`config.mk`:
```
export PLATFORM = asap7
export DESIGN_NAME = player_bullet_controller_flat
export DESIGN_NICKNAME = d
export VERILOG_FILES = /design/src/rtl/player_bullet_if.sv /design/src/rtl/player_bullet_controller.sv /design/src/flat_wrapper.sv
export SDC_FILE = /design/constraint.sdc
export NUM_CORES = 1
export LEC_CHECK = 0
export ABC_AREA = 1
export BUFFER_PORTS_ARGS = -buffer_cell BUFx2_ASAP7_75t_R
export CORE_UTILIZATION = 59
export CORNER = BC
export CTS_BUF_LIST = BUFx8_ASAP7_75t_R BUFx16f_ASAP7_75t_R
export CTS_CLUSTER_SIZE = 20
export DETAILED_ROUTE_END_ITERATION = 10
export GPL_TIMING_DRIVEN = 0
export PLACE_DENSITY_LB_ADDON = 0.25
export SETUP_SLACK_MARGIN = 40.0
export SYNTH_ARGS = -nofsm -noshare
export SYNTH_HDL_FRONTEND = slang
export SYNTH_SLANG_ARGS = --single-unit
```
`constraint.sdc`:
```
# times in ps, capacitances in fF
create_clock -name clk25 -period 281 [get_ports clk25]
set_input_delay 28.1 -clock clk25 [delete_from_list [all_inputs] [get_ports clk25]]
set_output_delay 28.1 -clock clk25 [all_outputs]
set_load 3 [all_outputs]
```
`src/rtl/player_bullet_if.sv`:
```
// Bullet pool bus shared between the bullet controller, the enemy controller
// and the renderer: per-slot position/live buses, the per-slot hit feedback
// and the spawn/drop event pulses.
interface player_bullet_if #(
  parameter int BULLET_COUNT = 8
);
  logic [10*BULLET_COUNT-1:0] bullet_x_flat;
  logic [10*BULLET_COUNT-1:0] bullet_y_flat;
  logic [BULLET_COUNT-1:0]    bullet_active_flat;
  logic [BULLET_COUNT-1:0]    bullet_hit;
  logic                       shot_fired;
  logic                       fire_dropped;

  // Bullet controller side: owns the pool, listens for hits.
  modport master (
    output bullet_x_flat,
    output bullet_y_flat,
    output bullet_active_flat,
    output shot_fired,
    output fire_dropped,
    input  bullet_hit
  );

  // Consumer side (enemy controller / renderer): reads the pool, reports hits.
  modport slave (
    input  bullet_x_flat,
    input  bullet_y_flat,
    input  bullet_active_flat,
    input  shot_fired,
    input  fire_dropped,
    output bullet_hit
  );
endinterface

```
`src/rtl/player_bullet_controller.sv`:
```
// Player bullet pool. Synchronises the fire button, spawns bullets at the
// ship muzzle (rate-limited by a cooldown), moves live bullets upward on a
// divided tick, and retires them at the top of the screen or on a hit.
module player_bullet_controller #(
  parameter int BULLET_COUNT = 8,
  parameter int MOVE_DIV     = 65536,
  parameter int BULLET_SPEED = 4,
  parameter int COOLDOWN     = 1_000_000,
  parameter int PLAYER_W     = 32,
  parameter int BULLET_H     = 8
) (
  input  logic                   clk25,
  input  logic                   rst_n,
  input  logic                   fire_btn,
  input  logic [9:0]             player_x,
  input  logic [9:0]             player_y,
  player_bullet_if.master        bus
);

  localparam int IDX_W  = (BULLET_COUNT > 1) ? $clog2(BULLET_COUNT) : 1;
  localparam int TICK_W = $clog2(MOVE_DIV);
  localparam int CD_W   = $clog2(COOLDOWN + 1);

  localparam logic [TICK_W-1:0] TICK_LAST  = TICK_W'(MOVE_DIV - 1);
  localparam logic [CD_W-1:0]   CD_LOAD    = CD_W'(COOLDOWN - 1);
  localparam logic [9:0]        MUZZLE_OFS = 10'(PLAYER_W / 2);
  localparam logic [9:0]        SPEED      = 10'(BULLET_SPEED);
  localparam logic [9:0]        HEIGHT     = 10'(BULLET_H);

  // Muzzle x: centre of the ship, wrapping inside the 10-bit coordinate space.
  function automatic logic [9:0] muzzle_x(input logic [9:0] px);
    return px + MUZZLE_OFS;
  endfunction

  // Spawn y: just above the ship, saturated at the top edge of the screen.
  function automatic logic [9:0] spawn_y(input logic [9:0] py);
    logic [9:0] y;
    if (py < HEIGHT) y = '0;
    else             y = py - HEIGHT;
    return y;
  endfunction

  // Button synchroniser plus one extra flop for edge detection.
  logic fire_s1, fire_s2, fire_s3;

  // Movement divider and spawn cooldown.
  logic [TICK_W-1:0] tick_cnt;
  logic [CD_W-1:0]   cd_cnt;

  // Per-slot state.
  logic [9:0]              x_q [BULLET_COUNT];
  logic [9:0]              y_q [BULLET_COUNT];
  logic [BULLET_COUNT-1:0] active_q;
  logic                    shot_q;
  logic                    drop_q;

  // Decoded control for the current cycle.
  logic             press;
  logic             tick;
  logic             fire_ok;
  logic             spawn;
  logic             free_found;
  logic [IDX_W-1:0] free_idx;

  // Flattened views of the slot arrays for the bus.
  logic [10*BULLET_COUNT-1:0] x_flat;
  logic [10*BULLET_COUNT-1:0] y_flat;

  assign press   = fire_s2 & ~fire_s3;
  assign tick    = (tick_cnt == TICK_LAST);
  assign fire_ok = press && (cd_cnt == '0);
  assign spawn   = fire_ok && free_found;

  // Lowest-index free slot, judged on the active state before this edge, so a
  // slot cleared by a hit this cycle is not reused until the next one.
  always_comb begin
    free_found = 1'b0;
    free_idx   = '0;
    for (int j = BULLET_COUNT - 1; j >= 0; j--) begin
      if (!active_q[j]) begin
        free_found = 1'b1;
        free_idx   = IDX_W'(j);
      end
    end
  end

  // Bring the asynchronous button into clk25 and keep the previous sample.
  always_ff @(posedge clk25 or negedge rst_n) begin
    if (!rst_n) begin
      fire_s1 <= 1'b0;
      fire_s2 <= 1'b0;
      fire_s3 <= 1'b0;
    end else begin
      fire_s1 <= fire_btn;
      fire_s2 <= fire_s1;
      fire_s3 <= fire_s2;
    end
  end

  // Free-running movement divider; tick is its terminal count.
  always_ff @(posedge clk25 or negedge rst_n) begin
    if (!rst_n)    tick_cnt <= '0;
    else if (tick) tick_cnt <= '0;
    else           tick_cnt <= tick_cnt + 1'b1;
  end

  // Cooldown is armed only by a real spawn; a dropped press leaves it idle.
  always_ff @(posedge clk25 or negedge rst_n) begin
    if (!rst_n)              cd_cnt <= '0;
    else if (spawn)          cd_cnt <= CD_LOAD;
    else if (cd_cnt != '0)   cd_cnt <= cd_cnt - 1'b1;
  end

  // Slot update: spawn into the free slot, otherwise hit beats tick movement.
  always_ff @(posedge clk25 or negedge rst_n) begin
    if (!rst_n) begin
      active_q <= '0;
      for (int j = 0; j < BULLET_COUNT; j++) begin
        x_q[j] <= '0;
        y_q[j] <= '0;
      end
    end else begin
      for (int j = 0; j < BULLET_COUNT; j++) begin
        if (spawn && (free_idx == IDX_W'(j))) begin
          active_q[j] <= 1'b1;
          x_q[j]      <= muzzle_x(player_x);
          y_q[j]      <= spawn_y(player_y);
        end else if (active_q[j]) begin
          if (bus.bullet_hit[j]) begin
            active_q[j] <= 1'b0;
          end else if (tick) begin
            if (y_q[j] < SPEED) active_q[j] <= 1'b0;
            else                y_q[j]      <= y_q[j] - SPEED;
          end
        end
      end
    end
  end

  // One-cycle event pulses for an accepted press.
  always_ff @(posedge clk25 or negedge rst_n) begin
    if (!rst_n) begin
      shot_q <= 1'b0;
      drop_q <= 1'b0;
    end else begin
      shot_q <= fire_ok && free_found;
      drop_q <= fire_ok && !free_found;
    end
  end

  // Pack slot registers onto the flat buses.
  always_comb begin
    x_flat = '0;
    y_flat = '0;
    for (int j = 0; j < BULLET_COUNT; j++) begin
      x_flat[j*10 +: 10] = x_q[j];
      y_flat[j*10 +: 10] = y_q[j];
    end
  end

  assign bus.bullet_x_flat      = x_flat;
  assign bus.bullet_y_flat      = y_flat;
  assign bus.bullet_active_flat = active_q;
  assign bus.shot_fired         = shot_q;
  assign bus.fire_dropped       = drop_q;

endmodule

```
`src/flat_wrapper.sv`:
```
// flat-port wrapper written by rule: the top's interface ports become plain ports
module player_bullet_controller_flat 
#(
  parameter int BULLET_COUNT = 8,
  parameter int MOVE_DIV     = 65536,
  parameter int BULLET_SPEED = 4,
  parameter int COOLDOWN     = 1_000_000,
  parameter int PLAYER_W     = 32,
  parameter int BULLET_H     = 8
)
  (clk25, rst_n, fire_btn, player_x, player_y, bus_bullet_x_flat, bus_bullet_y_flat, bus_bullet_active_flat, bus_shot_fired, bus_fire_dropped, bus_bullet_hit);
  player_bullet_if #(.BULLET_COUNT(BULLET_COUNT)) bus_i ();
  input  logic clk25;
  input  logic rst_n;
  input  logic fire_btn;
  input  logic [9:0] player_x;
  input  logic [9:0] player_y;
  output wire logic [$bits(bus_i.bullet_x_flat)-1:0] bus_bullet_x_flat;
  output wire logic [$bits(bus_i.bullet_y_flat)-1:0] bus_bullet_y_flat;
  output wire logic [$bits(bus_i.bullet_active_flat)-1:0] bus_bullet_active_flat;
  output wire logic [$bits(bus_i.shot_fired)-1:0] bus_shot_fired;
  output wire logic [$bits(bus_i.fire_dropped)-1:0] bus_fire_dropped;
  input wire logic [$bits(bus_i.bullet_hit)-1:0] bus_bullet_hit;
  assign bus_bullet_x_flat = bus_i.bullet_x_flat;
  assign bus_bullet_y_flat = bus_i.bullet_y_flat;
  assign bus_bullet_active_flat = bus_i.bullet_active_flat;
  assign bus_shot_fired = bus_i.shot_fired;
  assign bus_fire_dropped = bus_i.fire_dropped;
  assign bus_i.bullet_hit = bus_bullet_hit;
  player_bullet_controller #(.BULLET_COUNT(BULLET_COUNT), .MOVE_DIV(MOVE_DIV), .BULLET_SPEED(BULLET_SPEED), .COOLDOWN(COOLDOWN), .PLAYER_W(PLAYER_W), .BULLET_H(BULLET_H)) u_core (.clk25(clk25), .rst_n(rst_n), .fire_btn(fire_btn), .player_x(player_x), .player_y(player_y), .bus(bus_i));
endmodule
```
After elaboration in Yosys (flattened, before gate mapping)
Cells that the tools add are included.
{"block": "totals", "reg_bits": 209, "inputBits": 31, "out_inout_bits": 170, "elab_cells": 211}
{"block": "op_classes", "add_sub_neg": 12, "magnitude_cmp": 9, "eq_ne": 24, "muxes": 100, "n_bitwise": 2, "n_reduce_logical": 40}
{"operator": "two-way mux 10 bit", "n": 41}
{"operator": "less-than comparator 10 x 3 -> 1 bit (second input constant)", "n": 8}
{"operator": "subtractor 10 x 3 -> 10 bit (second input constant)", "n": 8}
{"operator": "two-way mux 1 bit", "n": 48}
{"operator": "two-way mux 20 bit", "n": 2}
{"operator": "nonzero test 2 bit", "n": 17}
{"operator": "inequality test 2 x 1 -> 1 bit (second input constant)", "n": 16}
{"operator": "AND reduction 4 bit", "n": 8}
{"operator": "two-way mux 3 bit", "n": 8}
{"operator": "logical NOT 20 bit", "n": 1}
{"operator": "nonzero test 20 bit", "n": 1}
{"operator": "subtractor 20 x 1 -> 20 bit (second input constant)", "n": 1}
{"operator": "adder 16 x 1 -> 16 bit (second input constant)", "n": 1}
{"operator": "equality test 16 bit (second input constant)", "n": 1}
{"operator": "two-way mux 16 bit", "n": 1}
{"operator": "equality test 3 bit (second input constant)", "n": 4}
{"operator": "logical AND 1 bit", "n": 11}
{"operator": "adder 10 x 5 -> 10 bit (second input constant)", "n": 1}
{"operator": "less-than comparator 10 x 4 -> 1 bit (second input constant)", "n": 1}
{"operator": "subtractor 10 x 4 -> 10 bit (second input constant)", "n": 1}
{"operator": "equality test 3 x 2 -> 1 bit (second input constant)", "n": 2}
{"operator": "equality test 3 x 1 -> 1 bit (second input constant)", "n": 1}
{"operator": "logical NOT 3 bit", "n": 1}
{"operator": "bitwise AND 1 bit", "n": 1}
{"operator": "other kinds (2)", "n": 2}

Longest topological paths before layout
Gate-level depths: netlist of run 1.
{"block": "depth", "ltp_word": 12, "mapped_depth": 12, "mapped_depth_nobuf": 10}

Worst setup path after synthesis of run 1
No wires, ideal clock.
{"block": "synth_timing", "path_type": "register to register", "start": "register u_core.tick_cnt[0]", "end": "register u_core.y_q (netlist bit u_core.bus.bullet_y_flat[52])", "setup_ps": 15.1, "t_arrival_ps": 247.1, "required_time_ps": 265.9, "setup_slack_ps": 18.9, "path_stages_with_launch": 12, "cell_sequence": "DFFASRHQNx1 -> NOR2x2 -> AND3x2 -> INVx3 -> NOR2x2 -> NAND2x2 -> NOR2x2 -> BUFx6f -> NAND2x2 -> OAI21x1 -> OAI21x1 -> NAND2x1"}
{"block": "synth_between", "elab_chain_len": 3}
{"element": "start: declaration", "line": "player_bullet_controller.sv:47", "text": "logic [TICK_W-1:0] tick_cnt;"}
{"element": "start signal: assignment", "line": "player_bullet_controller.sv:104", "text": "else tick_cnt <= tick_cnt + 1'b1;"}
{"element": "equality test 16 bit", "line": "player_bullet_controller.sv:70", "text": "assign tick = (tick_cnt == TICK_LAST);"}
{"element": "nonzero test 2 bit (no source line)"}
{"element": "AND reduction 4 bit (no source line)"}
{"element": "end signal: indexed assignment", "line": "player_bullet_controller.sv:127", "text": "y_q[j] <= spawn_y(player_y);"}
{"element": "end signal: indexed assignment", "line": "player_bullet_controller.sv:133", "text": "else y_q[j] <= y_q[j] - SPEED;"}
{"element": "end: declaration", "line": "player_bullet_controller.sv:52", "text": "logic [9:0] y_q [BULLET_COUNT];"}
No other way between the ends.
A chain may end at the register's enable or synchronous reset.

Worst setup path after layout of run 1
{"block": "layout_timing", "start": "register u_core.cd_cnt[1]", "end": "register u_core.x_q (netlist bit u_core.bus.bullet_x_flat[18])"}
{"block": "layout_between", "elab_chain_len": 4}
{"element": "start: declaration", "line": "player_bullet_controller.sv:48", "text": "logic [CD_W-1:0] cd_cnt;"}
{"element": "start signal: assignment", "line": "player_bullet_controller.sv:111", "text": "else if (cd_cnt != '0) cd_cnt <= cd_cnt - 1'b1;"}
{"element": "logical NOT 20 bit", "line": "player_bullet_controller.sv:71", "text": "assign fire_ok = press && (cd_cnt == '0);"}
{"element": "logical AND 1 bit", "line": "player_bullet_controller.sv:71"}
{"element": "logical AND 1 bit", "line": "player_bullet_controller.sv:72", "text": "assign spawn = fire_ok && free_found;"}
{"element": "logical AND 1 bit", "line": "player_bullet_controller.sv:124", "text": "if (spawn && (free_idx == IDX_W'(j))) begin"}
{"element": "end signal: indexed assignment", "line": "player_bullet_controller.sv:126", "text": "x_q[j] <= muzzle_x(player_x);"}
{"element": "end: declaration", "line": "player_bullet_controller.sv:51", "text": "logic [9:0] x_q [BULLET_COUNT];"}
No other way between the ends.

==> results of run 1 <==
-- sequential cells by signal (all words and copies together), names as in the netlist --
register / flops
u_core.bus.fire_dropped: 1
u_core.bus.shot_fired: 1
u_core.fire_s1: 1
u_core.fire_s2: 1
u_core.bus.bullet_active_flat: 8
u_core.cd_cnt: 20
u_core.bus.bullet_x_flat: 80
u_core.bus.bullet_y_flat: 80
u_core.fire_s3: 1
u_core.tick_cnt: 16
-- worst min-delay path, delay by kind of cell --
family | cells | cell delay, ps
buf+inv | 2 | 31
compound gates | 1 | 19
-- power breakdown --
group / total, mW / switching [mW] / internal (mW)
clock network: 0.931 / 0.422 / 0.510
registers: 0.931 / 0.0624 / 0.869
logic: 0.655 / 0.366 / 0.288
-- worst max path at each step --
stage	from	endpoint
floorplan	u_core.tick_cnt[0]	u_core.bus.bullet_y_flat[52]
global placement	rst_n	u_core.bus.bullet_y_flat[77]
detailed placement	u_core.tick_cnt[0]	u_core.bus.bullet_y_flat[55]
CTS	u_core.cd_cnt[1]	u_core.bus.bullet_x_flat[37]
global route	u_core.cd_cnt[1]	u_core.bus.bullet_x_flat[37]
finish	u_core.cd_cnt[1]	u_core.bus.bullet_x_flat[18]
-- area by class of cell --
cell class                      instances  area (sq um)
Inverter                              227         10.56
Multi-Input combinational cell        830         99.44
Timing Repair inverter                  1       0.07290
Timing Repair Buffer                  351         30.15
Clock inverter                         14        0.7436
Tie cell                              209         9.142
Fill cell                            1390         68.54
Buffer                                 46         5.657
Tap cell                              130         3.791
Sequential cell                       209         79.23
Clock buffer                           31         5.424
-- cell usage in the layout, fill, tap and decap left out, types with 3 or more instances in the layout --
cell type,Yosys,layout
NOR2x2,7,41
BUFx3,7,93
AOI21x1,64,64
BUFx6f,4,57
OA211x2,3,3
OR4x1,4,4
NAND2x2,9,11
INVx4,0,6
DFFASRHQNx1,209,209
BUFx8,0,31
AND3x1,18,18
BUFx2,34,235
NOR3x1,68,67
NAND3x1,69,53
TIEHIx1,1,209
INVx3,1,4
BUFx4f,1,6
INVx1,216,214
INVx2,10,15
OA21x2,7,7
AND2x2,9,9
NAND2x1,96,94
OR2x2,5,5
OAI21x1,106,106
AO21x1,107,105
BUFx12f,0,3
XOR2x2,75,75
XNOR2x2,7,7
NOR2x1,172,138
NAND3x2,0,16
-- cell families (layout without fill, tap and decap cells) --
logic type,count (synthesis),after routing,share of synthesized area
AOI/OAI and AO/OA,287,287,0.1608
xor gates and xnor gates,82,82,0.06991
buffers and inverters,273,670,0.07386
DFF,209,209,0.4211
other,1,209,0.0002325
and+or+nand+nor,461,461,0.2740
-- per-stage QoR --
step | cells | instance area, sq um | power, mW | setup TNS (ps)
2_1_floorplan | 1521 | 198.9 | 1.396 | 0
3_3_place_gp | 1850 | 217.2 | 1.512 | -1720
3_5_place_dp | 1852 | 217.8 | 1.520 | -54.56
4_1_cts | 1998 | 234.9 | 2.487 | 0
5_1_grt | 2048 | 244.2 | 2.582 | 0
6_report | 2048 | 244.2 | 2.517 | 0
-- timing repair --
item                                    in CTS  in global routing
pin swaps                                   29                 41
gates cloned                                 5                  7
endpoints found under the hold margin      108                  0
hold buffers                                31                  0
endpoints found under the setup margin     180                154
resized for setup                           57                 99
setup buffers                               65                 43
-- metal layers --
metal  part of all wire  global-route usage  up-vias
M1                    -                   -     5089
M3                 0.50              0.2764     1147
M7                    0                   0        -
M5                0.032             0.02739        0
M4                 0.15             0.04185      165
M6                    0                   0        0
M2                 0.32              0.3164     7774
==> summary.md, run 1 <==
| Metric | Value |
|---|---|
| Initial Util | `0.6015` |
| CTS tree | `done` |
| P per Cell Area | `about 10000 nW/um^2` |
| Worst-path clk slew | `approximately 13 ps` |
| First-pass GRT wire length | `~6800 microns` |
| Max-cap violations | `0` |
| Via Count | `around 14k` |
| Crit path top cell by count | `BUFx6f` |
| Post-DP HPWL | `roughly 3100 microns` |
| Antenna viol nets, final | `0` |
| Final Hold Viols | `0` |
| Worst hold path endpoint | `u_core.bus.bullet_x_flat[51]` |
| Fin crit share | `0.8832` |
| Slowest-stage cell, CP | `DFFASRHQNx1` |
| Origin of the critical flop-to-flop path | `u_core.cd_cnt[1]` |
| Die Wd | `between 15 and 20 microns` |
| Drt initial violations | `roughly 230` |
| Detailed Route WL | `between 4000 and 5000 microns` |
| Worst Path Buf+Inv | `3` |
| Largest net degree at the start of global routing | `78` |
| Yosys top cell by area | `DFFASRHQNx1` |
| Dpl ws | `-7.502 ps` |
| HP Start | `player_x[1]` |
| Clock sink count | `approximately 210` |
| Site Rows | `65` |
| CP max stage delay | `approximately 46 ps` |
| Synth top area share | `0.4211` |
| Die Ht | `19.86 microns` |
| Antenna diode count | `0` |
| Die area | `roughly 390 sq um` |
| Core area | `about 310 sq um` |
| CP Cell Sequence | `NAND2x1 > NOR2x2 > NAND3x2 > NOR3x2 > NAND3x2 > BUFx6f > BUFx6f > NOR2x2 > BUFx6f > NOR2x1 > AO21x1` |
| Final Util | `0.7808` |
| Skew-Pair Late Insertion Delay | `between 60 and 70 ps` |
| Root Driver | `BUFx8` |
| CP max FO | `6` |
| Reg2reg setup slack | `33 ps` |
| R2r endpoint | `u_core.bus.bullet_x_flat[18]` |
| Max clock buf depth | `3` |
| Gr usage total | `0.1350` |
| Worst Skew | `roughly 6 ps` |
| DR WL M4 | `673 microns` |
| Io pins | `201` |
| Wire per inst | `~2.2 microns` |
| Worst Path Required | `between 300 and 400 ps` |
| Share of cells above drive strength 1 | `0.3316` |
| RSZ-0062 raised after global routing | `true` |
| Leakage Power | `around 140 nW` |
| PnR worst setup slack | `32.83 ps` |
| Worst rel slew slack | `0.4087` |
| Hold Path Cell Cnt | `3` |
| H-tree depth | `1` |
| Commonest cells in the netlist | `216 x INVx1, 209 x DFFASRHQNx1, 172 x NOR2x1, 107 x AO21x1, 106 x OAI21x1` |
| Crit end category | `register` |
| Nets@finish | `~1.9k` |
| Layout area overhead | `29.81%` |
| Unique masters post-synth | `29` |
| Asr flop ratio synth | `1.000` |
| HP Class | `input port to register` |
| Top delay family on crit path | `simple AND/OR/NAND/NOR gates` |
| Number of CTS-inserted buffers | `25` |
| Peak Freq | `just over 4000 MHz` |
| WL M2 | `approximately 1500 microns` |
| Placer Congestion | `~0.56` |
| Count of warnings emitted by yosys | `1` |
| Cells after Synth | `between 1k and 1.5k` |
| PortBufs | `roughly 200` |
| Syn Std Cell Area | `approximately 190 sq um` |
| Seq/Total Area, Yosys | `0.4211` |
| Via/cell ratio | `approximately 7` |
| Hold WS | `roughly 2.3 ps` |
| VDD IR max | `a little under 4000 uV` |
| Worst Reg2Reg Path Length in Cells | `11` |
| Worst slew pin tran | `around 190 ps` |
| Top-count cell post-synth | `INVx1` |
| Grt ovf | `0` |
| Max-slew violation count | `0` |
| Via count of the first global-routing pass | `between 10k and 15k` |
| Crit. path cell count | `11` |
| Status | `complete, no violations` |
| Min Tclk post-route | `about 250 ps` |
| Setup violations, final | `0` |
| Top FF cell, synth | `DFFASRHQNx1` |
| Crit Path Category | `register to register` |
| DRT Pass-1 Iters | `4` |
| WL M3 | `between 2000 and 2500 microns` |
| Worst setup SP type | `register` |
| Worst EP arrival | `297 ps` |
| Largest cells by area after synthesis | `DFFASRHQNx1 42%, NOR2x1 8.0%, OAI21x1 6.6%` |
| Post-Syn Area per Cell | `roughly 0.14 sq um` |
| #FFs+latches synth | `209` |
| Post-route DRC violation count | `0` |
No activity file was read; power rests on OpenSTA's default activity.
==> run 2, diff against run 1 <==
Clock period 281 ps to 275 ps, I/O delays scaled along.
==> summary.md, run 2 (same netlist as run 1, synthesis figures left out) <==
| Metric | Value |
|---|---|
| Post-route DRC violation count | `0` |
| RSZ-0062 raised after global routing | `true` |
| Most frequent cells in the layout | `233 x BUFx2, 215 x INVx1, 209 x DFFASRHQNx1, 209 x TIEHIx1, 106 x OAI21x1` |
| Finished Cell Area | `247.0 sq um` |
| CP max stage delay | `between 40 and 50 ps` |
| Min Tclk post-route | `252.3 ps` |
| Storage cell area | `between 70 and 80 sq um` |
| Io pins | `201` |
| Root Driver | `BUFx8` |
| Number of CTS-inserted buffers | `25` |
| Crit Path Category | `register to register` |
| Leakage Power | `about 150 nW` |
| Dpl ws | `-19.89 ps` |
| Origin of the critical flop-to-flop path | `u_core.cd_cnt[1]` |
| Fin crit share | `0.9176` |
| Layout fillers | `between 1k and 1.5k` |
| Worst Path Required | `approximately 330 ps` |
| Share of cells above drive strength 1 | `0.3467` |
| Site Rows | `65` |
| PnR worst setup slack | `between 20 and 25 ps` |
| Most common cell after layout, fill and taps aside | `BUFx2` |
| Placer Congestion | `~0.58` |
| Status | `complete, no violations` |
| First-pass GRT wire length | `6964 microns` |
| Crit end category | `register` |
| Gr usage total | `0.1394` |
| Layout area overhead | `31.27%` |
| HP Class | `input port to register` |
| Detailed Route WL | `roughly 4600 microns` |
| Via count of the first global-routing pass | `approximately 13k` |
| Worst rel slew slack | `0.3511` |
| CTS tree | `done` |
| Core area | `around 310 sq um` |
| CP max FO | `7` |
| Die area | `slightly below 400 sq um` |
| Peak Freq | `3963 MHz` |
| Max clock buf depth | `3` |
| Final Hold Viols | `0` |
| Placed inst area | `approximately 220 sq um` |
| CP Cell Sequence | `NAND2x1 > NOR2x2 > NAND3x2 > NOR3x2 > NAND3x2 > BUFx6f > NOR2x2 > BUFx6f > BUFx4f > AO21x1` |
| Worst EP arrival | `just over 300 ps` |
| Initial Util | `0.6015` |
| PortBufs | `between 150 and 200` |
| Largest net degree at the start of global routing | `66` |
| P per Cell Area | `approximately 10000 nW/um^2` |
| Via/cell ratio | `between 6 and 7` |
| Skew-Pair Late Insertion Delay | `between 60 and 70 ps` |
| Die Wd | `19.86 microns` |
| VDD IR max | `around 4400 uV` |
| Hold WS | `2.126 ps` |
| Antenna diode count | `0` |
| Slowest-stage cell, CP | `DFFASRHQNx1` |
| Worst Path Buf+Inv | `3` |
| Critical Path Start | `u_core.cd_cnt[1]` |
| Area of the multi-input gates | `between 100 and 150 sq um` |
| Clock sink count | `209` |
| Post-DP HPWL | `3141 microns` |
| Setup violations, final | `0` |
| Via Count | `roughly 14k` |
| H-tree depth | `1` |
| Worst slew pin tran | `~210 ps` |
| Max-cap violations | `0` |
| Worst setup SP type | `register` |
| Die Ht | `roughly 20 microns` |
| DRT Pass-1 Iters | `4` |
| Total Power | `~2.5 mW` |
| Drt initial violations | `~280` |
| Nets@finish | `between 1.5k and 2k` |
| Antenna viol nets, final | `0` |
| Worst Skew | `around 5.1 ps` |
| Dpl cells | `~1.9k` |
| HP Start | `player_x[2]` |
| Final Instance Count excl. Fillers | `around 2k` |
| Worst-path clk slew | `around 12 ps` |
| Top delay family on crit path | `simple AND/OR/NAND/NOR gates` |
| Wire per inst | `roughly 2.3 microns` |
| Grt ovf | `0` |
| Max-slew violation count | `0` |
==> run 2: cell types whose count changed in the layout (fill, tap and decap cells not counted), sizes merged <==
cell  before  now
INV      242  240
BUF      428  433
==> run 2: area by class of cell <==
cell class	instances	area share
Clock buffer	29	0.02055
Inverter	227	0.04292
Tie cell	209	0.03702
Timing Repair Buffer	358	0.1285
Sequential cell	209	0.3208
Tap cell	130	0.01535
Buffer	46	0.02438
Clock inverter	13	0.002716
Multi-Input combinational cell	830	0.4078
==> run 2: worst paths after layout <==
| path | to | slack (ps) | depth (start not counted) |
|---|---|---|---|
| worst max-delay path | u_core.bus.bullet_x_flat[77] | 23 | 10 |
| worst min-delay path | u_core.bus.bullet_x_flat[2] | 2 | 3 |
| worst max register to register | u_core.bus.bullet_x_flat[77] | 23 | 10 |
| worst min register to register | u_core.fire_s2 | 31 | 1 |
| max in group asynchronous | u_core.bus.bullet_y_flat[32] | 181 | 6 |
| min in group asynchronous | u_core.bus.bullet_x_flat[7] | 6 | 5 |
==> run 2: worst min-delay path, delay by kind of cell <==
kind / cells / cell delay [ps]
buffers and inverters: 2 / 31
AOI/OAI and AO/OA: 1 / 19
==> run 2: power by group <==
part	switching (mW)	internal, mW
Sequential	0.0722	0.888
Clock	0.427	0.487
Combinational	0.358	0.272
Total	0.858	1.65
==> run 2: metrics by stage <==
stage | utilization | TNS (ps)
2_1_floorplan | - | 0
3_3_place_gp | 0.6946 | -2900
3_5_place_dp | 0.6979 | -307.0
4_1_cts | 0.7663 | 0
5_1_grt | 0.7897 | 0
6_report | 0.7897 | 0
==> run 2: per-layer routing <==
| layer | global-route usage | wire (microns) |
|---|---|---|
| M7 | 0 | 0 |
| M6 | 0 | 0 |
| M5 | 0.02885 | 138 |
| M4 | 0.04605 | 729 |
| M3 | 0.2873 | 2354 |
| M2 | 0.3213 | 1426 |
==> run 2: repair_timing <==
item                                   4_1_cts  5_1_grt
setup buffers                               74       35
hold buffers                                32        0
pin swaps                                   59       56
cloned                                      12        3
endpoints found under the hold margin      105        0
setup endpoints to repair                  180      178
resized for setup                          147       75
==> run 3, diff against run 2 <==
Settings changed: HOLD_SLACK_MARGIN set to 15.0.
==> summary.md, run 3 (same netlist as run 1, synthesis figures left out) <==
| Metric | Value |
|---|---|
| Status | `complete, no violations` |
| Placed inst area | `~220 sq um` |
| Origin of the critical flop-to-flop path | `u_core.bus.bullet_active_flat[6]` |
| Crit Path Category | `register to register` |
| P per Cell Area | `roughly 10000 nW/um^2` |
| CP max FO | `10` |
| Finished Cell Area | `247.8 sq um` |
| CTS tree | `done` |
| Reg2reg setup slack | `between 20 and 25 ps` |
| Worst-path clk slew | `12 ps` |
| Worst rel slew slack | `0.3429` |
| Critical Path Start | `u_core.bus.bullet_active_flat[6]` |
| Worst Skew | `slightly above 5 ps` |
| Comb pwr share | `0.254` |
| Gr usage total | `0.1407` |
| Net Sw Frac | `0.3427` |
| Die Ht | `around 20 microns` |
| Setup violations, final | `0` |
| Fin crit share | `0.9125` |
| Wire per inst | `between 2 and 2.5 microns` |
| Post-DP HPWL | `3141 microns` |
| Hold WS | `around 16 ps` |
| Core area | `~310 sq um` |
| CP max stage delay | `51 ps` |
| Placer Congestion | `roughly 0.58` |
| Die area | `about 400 sq um` |
| Detailed Route WL | `4619 microns` |
| Dpl cells | `about 1.9k` |
| RSZ-0062 raised after global routing | `true` |
| Final Instance Count excl. Fillers | `2060` |
| Layout area overhead | `31.73%` |
| Sequential share of power | `0.382` |
| First-pass GRT wire length | `between 7000 and 8000 microns` |
| Die Wd | `about 20 microns` |
| Drt initial violations | `318` |
| Via/cell ratio | `between 6 and 7` |
| Clock sink count | `~210` |
| Grt ovf | `0` |
| PnR worst setup slack | `24.05 ps` |
| H-tree depth | `1` |
| DRT Pass-1 Iters | `4` |
| Site Rows | `65` |
| Worst EP arrival | `~300 ps` |
| CP Cell Sequence | `BUFx3 > OAI21x1 > AOI21x1 > NOR2x1 > NAND2x2 > BUFx4f > INVx4 > BUFx6f > AOI21x1 > OAI21x1 > NAND2x1` |
| P_int | `around 1.7 mW` |
| Antenna diode count | `0` |
| Min Tclk post-route | `between 200 and 300 ps` |
| PortBufs | `a little under 200` |
| Slowest-stage cell, CP | `DFFASRHQNx1` |
| Worst slew pin tran | `around 210 ps` |
| VDD IR max | `between 4000 and 5000 uV` |
| Post-route DRC violation count | `0` |
| Crit end category | `register` |
| Final Util | `0.7924` |
| Most common cell after layout, fill and taps aside | `BUFx2` |
| Max-cap violations | `0` |
| Via count of the first global-routing pass | `between 10k and 15k` |
| Final Hold Viols | `0` |
| Nets@finish | `a little under 2k` |
| Dpl ws | `-19.89 ps` |
| Most frequent cells in the layout | `257 x BUFx2, 215 x INVx1, 209 x DFFASRHQNx1, 209 x TIEHIx1` |
| Via Count | `14.32k` |
| Worst setup SP type | `register` |
| Antenna viol nets, final | `0` |
| Share of cells above drive strength 1 | `0.3508` |
| Skew-Pair Late Insertion Delay | `around 65 ps` |
| Max clock buf depth | `3` |
| HP Class | `input port to async pin` |
| Io pins | `between 200 and 250` |
| Switching power total | `approximately 860 uW` |
| Part of the power in the clock network | `0.364` |
| Peak Freq | `about 4000 MHz` |
| Largest net degree at the start of global routing | `66` |
| Max-slew violation count | `0` |
| Total Power | `2.512 mW` |
| Top delay family on crit path | `buffers and inverters` |
| Worst Path Buf+Inv | `4` |
| Leakage Power | `144.6 nW` |
| Worst Path Required | `324 ps` |
| Root Driver | `BUFx8` |
| Number of CTS-inserted buffers | `25` |
| Setup TNS | `0 ps` |
| Initial Util | `0.6015` |
-- run 3: final timing paths --
path / endpoint / cells after the start
worst max-delay path: u_core.bus.bullet_y_flat[36] / 11
max in group asynchronous: u_core.bus.bullet_y_flat[32] / 7
worst min register to register: u_core.fire_s2 / 1
worst min-delay path: u_core.bus.bullet_x_flat[2] / 6
worst max register to register: u_core.bus.bullet_y_flat[36] / 11
min in group clk25: u_core.bus.bullet_active_flat[0] / 7
-- run 3: repair_timing --
item | in CTS | in global routing
setup buffers | 74 | 21
gates cloned | 12 | 2
hold buffers | 56 | 0
gates resized for setup | 147 | 83
hold endpoints to repair | 181 | 0
pin swaps | 59 | 52
endpoints found under the setup margin | 180 | 178
-- run 3: cell type report --
cell class | count | area (sq um)
Fill cell | 1346 | 64.92
Buffer | 46 | 6.226
Clock inverter | 13 | 0.6707
Multi-Input combinational cell | 830 | 101.2
Timing Repair Buffer | 367 | 31.93
Sequential cell | 209 | 79.23
Inverter | 227 | 10.60
Tap cell | 130 | 3.791
Tie cell | 209 | 9.142
Clock buffer | 29 | 5.074
-- run 3: power groups by stage --
| stage | sequential, mW | clock (mW) | combinational [mW] |
|---|---|---|---|
| finish | 0.960 | 0.914 | 0.638 |
| CTS | 0.958 | 0.910 | 0.620 |
| floorplan | 0.970 | 0 | 0.457 |
| global placement | 0.981 | 0 | 0.565 |
| global route | 0.965 | 0.948 | 0.665 |
| detailed placement | 0.977 | 0 | 0.578 |
-- run 3: routing by layer --
metal / routed length (microns) / track usage / up-vias
M7: 0 / 0 / -
M6: 0 / 0 / 0
M5: 145 / 0.02760 / 0
M4: 722 / 0.04725 / 164
M3: 2322 / 0.2901 / 1178
M2: 1428 / 0.3250 / 7859
M1: - / - / 5117
-- run 3: worst min-delay path, stage by stage --
cell     delay [ps]
BUFx2            10
BUFx2            11
BUFx2            12
BUFx4f           11
BUFx2            14
BUFx16f          16
